--- config.mk ---
export PLATFORM = asap7
export DESIGN_NAME = fetch_controller
export DESIGN_NICKNAME = d
export VERILOG_FILES = /design/src/rtl/fetch_pkg.sv /design/src/rtl/fetch_pc_reg.sv /design/src/rtl/fetch_controller.sv
export SDC_FILE = /design/constraint.sdc
export NUM_CORES = 1
export LEC_CHECK = 0
export ABC_AREA = 0
export ABC_CLOCK_PERIOD_IN_PS = 655
export BUFFER_PORTS_ARGS = -buffer_cell BUFx2_ASAP7_75t_R
export CAP_MARGIN = 20
export CORE_MARGIN = 1
export CORE_UTILIZATION = 54
export CORNER = WC
export CTS_CLUSTER_SIZE = 20
export DETAILED_ROUTE_END_ITERATION = 12
export PLACE_DENSITY = 0.88
export SLEW_MARGIN = 20
export SYNTH_ARGS = -nofsm -noshare
export SYNTH_HDL_FRONTEND = slang
export SYNTH_SLANG_ARGS = --single-unit
--- constraint.sdc ---
# times in ps, capacitances in fF
create_clock -name clk -period 655 [get_ports clk]
set_clock_uncertainty 5 [all_clocks]
set_input_delay 98.25 -clock clk [delete_from_list [all_inputs] [get_ports clk]]
set_output_delay 98.25 -clock clk [all_outputs]
set_load 1 [all_outputs]
--- src/rtl/fetch_pkg.sv ---
// fetch_pkg: shared state encoding and default constants for the fetch controller
package fetch_pkg;
    typedef enum logic [1:0] {IDLE, REQ, WAIT, HOLD} state_t;
    localparam logic [31:0] RESET_PC_DEFAULT = 32'h0000_0000;
    localparam logic [31:0] TRAP_VEC_DEFAULT = 32'h0000_0100;
    localparam int INSTR_W = 32;
endpackage

--- src/rtl/fetch_pc_reg.sv ---
// fetch_pc_reg: program counter register with load enable
module fetch_pc_reg
    import fetch_pkg::*;
#(
    parameter logic [31:0] RESET_PC = RESET_PC_DEFAULT
) (
    input  logic        clk,
    input  logic        rst,
    input  logic        load,
    input  logic [31:0] next_pc,
    output logic [31:0] pc
);
    always_ff @(posedge clk)
        if (rst) pc <= RESET_PC;
        else if (load) pc <= next_pc;
endmodule

--- src/rtl/fetch_controller.sv ---
// fetch_controller: single-outstanding instruction fetch FSM with redirect, trap and kill handling
module fetch_controller
    import fetch_pkg::*;
#(
    parameter logic [31:0] RESET_PC = RESET_PC_DEFAULT,
    parameter logic [31:0] TRAP_VEC = TRAP_VEC_DEFAULT
) (
    input  logic               clk,
    input  logic               rst,
    output logic               imem_req,
    output logic [31:0]        imem_addr,
    input  logic               imem_gnt,
    input  logic               imem_rvalid,
    input  logic [INSTR_W-1:0] imem_rdata,
    input  logic               redirect_valid,
    input  logic [31:0]        redirect_pc,
    input  logic               trap_req,
    input  logic               stall,
    output logic               if_valid,
    output logic [31:0]        if_pc,
    output logic [INSTR_W-1:0] if_instr,
    output logic               misaligned
);
    state_t state, state_n;
    logic [31:0] pc, pc_n, if_pc_n;
    logic [INSTR_W-1:0] if_instr_n;
    logic pc_ld, kill, kill_n, if_valid_n, misaligned_n, flush, in_flight, deliver;

    fetch_pc_reg #(.RESET_PC(RESET_PC)) u_pc (
        .clk(clk), .rst(rst), .load(pc_ld), .next_pc(pc_n), .pc(pc)
    );

    assign imem_req  = state == REQ;
    assign imem_addr = pc;

    always_comb begin
        flush        = state != IDLE && (trap_req || redirect_valid);
        misaligned_n = flush && !trap_req && redirect_pc[1:0] != 2'b00;
        // a response returning this very cycle is already consumed, so it is not in flight
        in_flight    = (state == WAIT && !imem_rvalid) || (state == REQ && imem_gnt);
        deliver      = state == WAIT && imem_rvalid && !kill && !flush;
        state_n      = flush ? (in_flight ? WAIT : REQ) :
                       state == IDLE ? REQ :
                       state == REQ  ? (imem_gnt ? WAIT : REQ) :
                       state == WAIT ? (imem_rvalid ? (kill ? REQ : HOLD) : WAIT) :
                       (stall ? HOLD : REQ);
        kill_n       = flush ? in_flight : (state == WAIT && imem_rvalid) ? 1'b0 : kill;
        pc_ld        = flush || deliver;
        pc_n         = flush ? ((trap_req || misaligned_n) ? TRAP_VEC : redirect_pc) : pc + 32'd4;
        if_valid_n   = flush ? 1'b0 : deliver ? 1'b1 : (state == HOLD && !stall) ? 1'b0 : if_valid;
        if_pc_n      = deliver ? pc : if_pc;
        if_instr_n   = deliver ? imem_rdata : if_instr;
    end

    always_ff @(posedge clk) begin
        if (rst) begin
            state      <= IDLE;
            kill       <= 1'b0;
            if_valid   <= 1'b0;
            if_pc      <= '0;
            if_instr   <= '0;
            misaligned <= 1'b0;
        end else begin
            state      <= state_n;
            kill       <= kill_n;
            if_valid   <= if_valid_n;
            if_pc      <= if_pc_n;
            if_instr   <= if_instr_n;
            misaligned <= misaligned_n;
        end
    end
endmodule

==> metrics.md, run 1 <==
| Metric | Value |
|---|---|
| Top-count cell post-synth | `BUFx2` |
| Compound-Gate Fraction of Synth Area | `around 22%` |
| Largest cells by area after synthesis | `DFFHQNx1 (37%), OA211x2 (12%), BUFx2 (10%)` |
| XOR/XNOR Fraction of Synth Area | `about 1.3%` |
| Initial detailed-routing violation count | `154` |
| Critical path's top delay family | `simple AND/OR/NAND/NOR gates` |
| Max-slew violation count | `0` |
| Core area | `137 um2` |
| Clock latency on the worst-skew pair | `96 ps` |
| CTS tree | `done` |
| RSZ-0062 raised after global routing | `false` |
| Yosys synthesis warning count | `1` |
| Register area share after synthesis | `37.2%` |
| Row cnt | `43` |
| R2r worst-path depth | `5` |
| Share of layout cells above drive strength 1 | `50.6%` |
| CP Class | `reg2reg` |
| # nets final | `782` |
| Startpoint Class | `register` |
| Die area | `between 150 and 200 um2` |
| M3 usage | `20.2%` |
| Largest family of logic cells by synthesized area | `compound AO/OA/AOI/OAI gates` |
| Setup bufs post-CTS | `0` |
| Distinct cell type count after synthesis | `38` |
| Top cell type's share of synthesized area | `a little under two fifths` |
| End-of-flow core utilization | `61.5%` |
| Final min period | `roughly 540 ps` |
| Adder-Cell Fraction of Synth Area | `0%` |
| Dpl cell area | `approximately 83 um2` |
| Slew @ Worst Pin | `between 200 and 250 ps` |
| M4 usage | `3.18%` |
| FMAX | `1850 MHz` |
| Post-synthesis simple-gate area fraction | `between 20% and 30%` |
| Post-cts resize count | `0` |
| Peak supply drop | `1590 uV` |
| M2 GRT Util | `a little under a quarter` |
| Final WL | `1.71 mm` |
| Vias in the first global route | `5400` |
| Worst path max stage delay | `120 ps` |
| CTS H-tree depth | `3` |
| DR WL/cell | `between 2 and 2.5 um` |
| Mapped Cells | `between 600 and 700` |
| N_diodes | `0` |
| Post-synth top cells | `BUFx2 (108), INVx1 (105), DFFHQNx1 (97), OA211x2 (78), OR2x2 (60)` |
| Pwr Density | `3250 mW/mm2` |
| WP depth | `5` |
| Critical path buffers and inverters | `0` |
| CP cell instances | `OR5x1 -> OR4x1 -> OR4x1 -> NAND3x1 -> AND4x2` |
| DP HPWL | `1.29 mm` |
| Vias/cell | `7.25` |
| Fin. Hold Viols | `0` |
| CP Capture Type | `register` |
| Slew headroom | `a little under a quarter` |
| # hold bufs at CTS | `0` |
| CP dominant cell by count | `OR4x1` |
| P&R area growth vs syn | `11.0%` |
| Initial core utilization | `55.5%` |
| CP Max Fanout | `11` |
| Syn Std Cell Area | `~76 um2` |
| Die X | `approximately 14 um` |
| Final ANT Viol Nets | `0` |
| Avg Cell Area, Syn | `0.119 um2` |
| Cts bufs inserted | `9` |
| Number of fill cells | `697` |
| HP Class | `in2reg` |
| Critical path data arrival time | `612 ps` |
| Clock-pin slew on the worst setup and hold paths | `between 40 and 50 ps` |
| Gr ovfl total | `0` |
| Routability cong. | `0.569` |
| # setup viols final | `0` |
| Via count | `5809` |
| CTS sink count | `97` |
| Crit share post-route | `82.6%` |
| Status | `completed` |
| I/O Pins | `170` |
| Final Cell Area | `between 80 and 90 um2` |
| Leak Pwr | `1200 nW` |
| Hold path cells | `2` |
| First-pass GRT wire length | `about 2.6 mm` |
| Required @ worst endpoint | `between 700 and 800 ps` |
| DRC viols | `0` |
| Gr usage total | `10.6%` |
| Clock Path Buffers | `2` |
| Synth area leader | `DFFHQNx1` |
| Critical-path top delay cell | `OR4x1` |
| Iteration count of the initial detailed-routing pass | `4` |
| Setup TNS | `0 ps` |
| Async set or reset register ratio after synthesis | `0%` |
| CTS root buffer | `BUFx4` |
| #FFs+latches synth | `97` |
| Largest net degree at the start of global routing | `38` |
| Max-cap violations | `0` |
| Input/output buffers | `165` |
| Die Height | `13.9 um` |
| Top FF cell, synth | `DFFHQNx1` |
| GRT Max-Usage Layer | `M2` |
[logic make-up (layout without fill, tap and decap cells)]
group	after synthesis	count (layout)
buffers and inverters	222	295
AND/OR/NAND/NOR	173	173
AO/OA/AOI/OAI	140	140
flip-flops	97	97
XOR/XNOR	6	6
other	1	4
[cell type report]
class,instances,area [um2],share of cell area (%)
multi-input combinational,319,34.0,40.2
sequential,97,28.3,33.5
timing repair buffer,175,13.2,15.6
inverter,105,4.62,5.47
tap,86,2.51,2.97
clock buffer,14,1.63,1.93
tie,4,0.175,0.207
clock inverter,1,0.0729,0.0863
[sequential cells by signal, summed over array words and instances, names as in the netlist]
signal	count
if_instr	32
if_pc	30
if_valid	1
kill	1
misaligned	1
state	2
u_pc.pc	30
[path summary, 6_finish.rpt]
path	start	to	slack, ps
max	u_pc.pc[2]	u_pc.pc[22]	114
min reg2reg	u_pc.pc[22]	u_pc.pc[22]	109
max reg2reg	u_pc.pc[2]	u_pc.pc[22]	114
min	redirect_pc[13]	u_pc.pc[13]	23
[layout by cell type, fill, tap and decap left out, types with 5 or more instances in the layout]
master    Yosys  layout
INVx1       105     104
OA21x2        9       9
AND2x2        7       7
AO21x1       14      14
OA211x2      78      78
NOR3x1        6       6
OR4x1        22      22
AND4x1        5       5
BUFx4         0       9
AOI21x1       9       9
NOR2x1       10      10
XNOR2x2       6       6
OR2x2        60      60
OR3x1        27      27
AO32x1       13      13
BUFx2       108     170
AND3x1        9       9
NAND2x1      15      15
DFFHQNx1     97      97
[routing by layer]
metal	wire length, um	vias up	share of wire (%)
M1	-	2223	-
M2	618	2987	36
M7	0	-	0
M4	202	120	12
M5	109	0	6.4
M6	0	0	0
M3	784	479	46
[where the power goes]
part | internal [mW] | switching, mW
registers | 0.144 | 0.00408
clock network | 0.0354 | 0.0441
logic | 0.0234 | 0.0222
total | 0.203 | 0.0704
[worst register-to-register path, stage delays in order (launching register included)]
cell      delay (ps)
DFFHQNx1         114
OR5x1            110
OR4x1            121
OR4x1             82
NAND3x1           31
AND4x2            58
[per-stage QoR]
step	instances	power [mW]	setup WS, ps	hold slack, ps
global placement	784	0.199	139	107
finish	801	0.275	114	23.5
global route	801	0.282	101	13.4
CTS	801	0.275	120	19.0
detailed placement	786	0.201	125	108
floorplan	642	0.191	167	100
Power figures use the tool's default switching activity.
==> run 2, diff against run 1 <==
--- a/config.mk
+++ b/config.mk
@@ -5,16 +5,16 @@
 export SDC_FILE = /design/constraint.sdc
 export NUM_CORES = 1
 export LEC_CHECK = 0
-export ABC_AREA = 0
-export ABC_CLOCK_PERIOD_IN_PS = 655
+export ABC_AREA = 1
+export ABC_CLOCK_PERIOD_IN_PS = 450
 export BUFFER_PORTS_ARGS = -buffer_cell BUFx2_ASAP7_75t_R
 export CAP_MARGIN = 20
 export CORE_MARGIN = 1
-export CORE_UTILIZATION = 54
+export CORE_UTILIZATION = 48
 export CORNER = WC
 export CTS_CLUSTER_SIZE = 20
 export DETAILED_ROUTE_END_ITERATION = 12
-export PLACE_DENSITY = 0.88
+export PLACE_DENSITY = 0.83
 export SLEW_MARGIN = 20
 export SYNTH_ARGS = -nofsm -noshare
 export SYNTH_HDL_FRONTEND = slang
==> constraint.sdc (replaced) <==
# times in ps, capacitances in fF
create_clock -name clk -period 450 [get_ports clk]
set_clock_uncertainty 5 [all_clocks]
set_input_delay 67.5 -clock clk [delete_from_list [all_inputs] [get_ports clk]]
set_output_delay 67.5 -clock clk [all_outputs]
set_load 1 [all_outputs]
==> run 2 against run 1 <==
  * Hold slack lost 18 ps
  * Core utilization rose by 0.69 points
  * First-iteration DRC count shrank 18%
  * Combinational power up 90%
  * Critical path type unchanged
  * Critical endpoint is now u_pc.pc[24]
  * Largest power group unchanged
==> metrics.md, run 2 <==
| Metric | Value |
|---|---|
| Status | `completed` |
| Most frequent cells in the layout | `BUFx2 (235), OA21x2 (127), INVx1 (109)` |
| # nets final | `938 (+20%)` |
| Synth area leader | `DFFHQNx1` |
| Fin. Hold Viols | `0 (unchanged)` |
| Comb power frac | `19.7% (+2.7 points)` |
| Largest Register | `if_instr` |
| Final min period | `435 ps (-106 ps)` |
| Vias/cell | `6.46 (-11%)` |
| FMAX | `2300 MHz (+24%)` |
| HP Class | `in2reg` |
| Commonest non-fill, non-tap cell in the layout | `BUFx2` |
| Required @ worst endpoint | `520 ps (-206 ps)` |
| Setup TNS | `0 ps (unchanged)` |
| Top FF cell, synth | `DFFHQNx1` |
| Routability cong. | `0.583 (+2.3%)` |
| Leak Pwr | `1380 nW (+15%)` |
| Largest cells by area after synthesis | `DFFHQNx1 (37%), OA21x2 (17%), NAND2x1 (7.6%)` |
| Top flop regs | `if_instr: 32 flops, if_pc: 30 flops, u_pc.pc: 30 flops` |
| Compound-Gate Fraction of Synth Area | `31.4% (+9.5 points)` |
| End-of-flow core utilization | `62.2% (+0.69 points)` |
| Die Height | `14.7 um (+5.8%)` |
| Hold path cells | `3 (+1)` |
| Die area | `216 um2 (+12%)` |
| Hold path startpoint | `trap_req` |
| Largest net degree at the start of global routing | `35 (-7.9%)` |
| Register area share after synthesis | `36.6% (-0.53 points)` |
| CTS sink count | `97 (unchanged)` |
| CP Max Fanout | `7 (-4)` |
| Iteration count of the initial detailed-routing pass | `3 (-1)` |
| GRT Max-Usage Layer | `M2` |
| Slew @ Worst Pin | `129 ps (-114 ps)` |
| P&R area growth vs syn | `26.4%` |
| Max-cap violations | `0 (unchanged)` |
| Net Sw Frac | `26.4% (+0.79 points)` |
| Hold Crit Endpoint | `misaligned` |
| Syn Std Cell Area | `77.2 um2 (+1.4%)` |
| M4 usage | `3.03% (-0.15 points)` |
| Critical path data arrival time | `505 ps (-107 ps)` |
| Vias in the first global route | `5739 (+6.3%)` |
| Top-count cell post-synth | `OA21x2` |
| Post-synthesis simple-gate area fraction | `20.7% (-0.87 points)` |
| R2r worst-path depth | `9 (+4)` |
| DRC viols | `0 (unchanged)` |
| Via count | `6230 (+7.2%)` |
| Reg2reg end | `u_pc.pc[24]` |
| Row cnt | `46 (+7.0%)` |
| M3 usage | `19.0% (-1.1 points)` |
| First-pass GRT wire length | `2.78 mm (+5.7%)` |
| Seq pwr share | `48.7% (-5.4 points)` |
| Clock-pin slew on the worst setup and hold paths | `45 ps (+4 ps)` |
| CTS root buffer | `BUFx4` |
| Gr usage total | `10.1% (-0.51 points)` |
| Mapped Cells | `648 (+1.4%)` |
| M2 GRT Util | `23.7% (-0.13 points)` |
| Input/output buffers | `165 (unchanged)` |
| DP HPWL | `1.34 mm (+3.4%)` |
| Clock Path Buffers | `2 (unchanged)` |
| Largest family of logic cells by synthesized area | `compound AO/OA/AOI/OAI gates` |
| Number of fill cells | `854 (+23%)` |
| Clk pwr share | `31.5% (+2.6 points)` |
| Startpoint Class | `register` |
| Cts bufs inserted | `9 (unchanged)` |
| Clock latency on the worst-skew pair | `97 ps (about the same)` |
| CTS tree | `done` |
| RR Startpoint | `state[0]` |
| Crit share post-route | `96.6% (+14 points)` |
| N_diodes | `0 (unchanged)` |
| Pwr Density | `4590 mW/mm2 (+41%)` |
| CTS H-tree depth | `3 (unchanged)` |
| Sw Pwr | `0.118 mW (+68%)` |
| Slew headroom | `59.6% (+36 points)` |
| Final WL | `1.78 mm (+4.0%)` |
| Async set or reset register ratio after synthesis | `0% (unchanged)` |
| Die X | `14.7 um (+5.8%)` |
| # setup viols final | `0 (unchanged)` |
| Core area | `157 um2 (+14%)` |
| #FFs+latches synth | `97 (unchanged)` |
| CP Class | `reg2reg` |
| Max-slew violation count | `0 (unchanged)` |
| Max reg flops | `32 (unchanged)` |
| Gr ovfl total | `0 (unchanged)` |
| Post-synth top cells | `OA21x2 (127), INVx1 (110), DFFHQNx1 (97), NAND2x1 (67), NOR2x1 (50)` |
| Post-cts resize count | `0 (unchanged)` |
| XOR/XNOR Fraction of Synth Area | `0.208% (-1.1 points)` |
| Avg Cell Area, Syn | `0.119 um2 (about the same)` |
| I/O Pins | `170 (unchanged)` |
| RSZ-0062 raised after global routing | `false` |
| Final ANT Viol Nets | `0 (unchanged)` |
| R2R Setup Slk | `15 ps (-99 ps)` |
| Share of layout cells above drive strength 1 | `48.5% (-2.1 points)` |
| Adder-Cell Fraction of Synth Area | `0% (unchanged)` |
| CP Capture Type | `register` |
| DR WL/cell | `1.85 um (-14%)` |
| Initial core utilization | `49.2% (-6.2 points)` |
| Yosys synthesis warning count | `1 (unchanged)` |
| Peak supply drop | `2350 uV (+48%)` |
| Initial detailed-routing violation count | `126 (-18%)` |
| Distinct cell type count after synthesis | `35 (-7.9%)` |
| Top cell type's share of synthesized area | `36.6% (-0.53 points)` |
| Total power | `0.448 mW (+63%)` |
| P_int | `0.329 mW (+62%)` |
[run 2: worst max path at each step]
stage,startpoint,endpoint,slack (ps),cells after the start
5_1_grt,state[0],u_pc.pc[24],2,9
6_report,state[0],u_pc.pc[24],15,9
2_1_floorplan,state[1],u_pc.pc[18],40,9
4_1_cts,state[0],u_pc.pc[17],7,8
3_3_place_gp,state[1],u_pc.pc[23],16,8
3_5_place_dp,state[1],u_pc.pc[23],6,8
[run 2: per-layer routing]
metal / wire length (um) / up-vias
M1: - / 2494
M2: 685 / 3230
M3: 794 / 415
M4: 219 / 91
M5: 83 / 0
M6: 0 / 0
M7: 0 / -
[run 2: worst max-delay path, stage by stage, from the launching register on]
cell and delay, ps:
DFFHQNx1 110, INVx2 29, NOR2x1 23, AND3x1 67, BUFx2 62, AND2x2 40, NAND2x1 17, AOI21x1 22
NAND2x1 19, AOI21x1 17
[run 2: area by class of cell]
cell class / instances / area (um2) / share of cell area [%]
Inverter: 116 / 5.23 / 5.36
Clock inverter: 1 / 0.102 / 0.105
Multi-Input combinational cell: 394 / 40.4 / 41.3
Tap cell: 92 / 2.68 / 2.75
Timing Repair Buffer: 245 / 18.7 / 19.1
Tie cell: 4 / 0.175 / 0.179
Clock buffer: 15 / 2.16 / 2.21
Sequential cell: 97 / 28.3 / 29.0
[run 2: repair_timing]
action,in CTS,in global routing
hold endpoints to repair,45,2
hold buffers,45,2
pin swaps,0,1
cloned,0,0
setup endpoints to repair,1,11
setup buffers,2,5
[run 2: power by group through the flow]
stage | sequential [mW] | combinational (mW) | clock [mW]
3_3_place_gp | 0.228 | 0.0799 | 0
4_1_cts | 0.219 | 0.0864 | 0.142
5_1_grt | 0.219 | 0.0929 | 0.148
6_report | 0.219 | 0.0885 | 0.141
2_1_floorplan | 0.227 | 0.0559 | 0
3_5_place_dp | 0.228 | 0.0802 | 0
[run 2: kinds of logic (layout without fill, tap and decap cells)]
family,after synthesis,count (layout)
buf+inv,156,377
xor+xnor,1,1
flops,97,97
compound gates,224,224
simple gates,169,169
other cells,1,4
[run 2: metrics by stage]
| stage | instance area [um2] | setup WS (ps) | hold slack [ps] | std cells |
|---|---|---|---|---|
| finish | 97.7 | 15.2 | 5.45 | 964 |
| floorplan | 77.4 | 40.4 | 73.1 | 651 |
| global placement | 91.0 | 16.1 | 99.5 | 892 |
| detailed placement | 91.0 | 6.37 | 97.7 | 892 |
| CTS | 96.7 | 7.44 | 0.546 | 955 |
| global route | 97.7 | 1.77 | 0.364 | 964 |
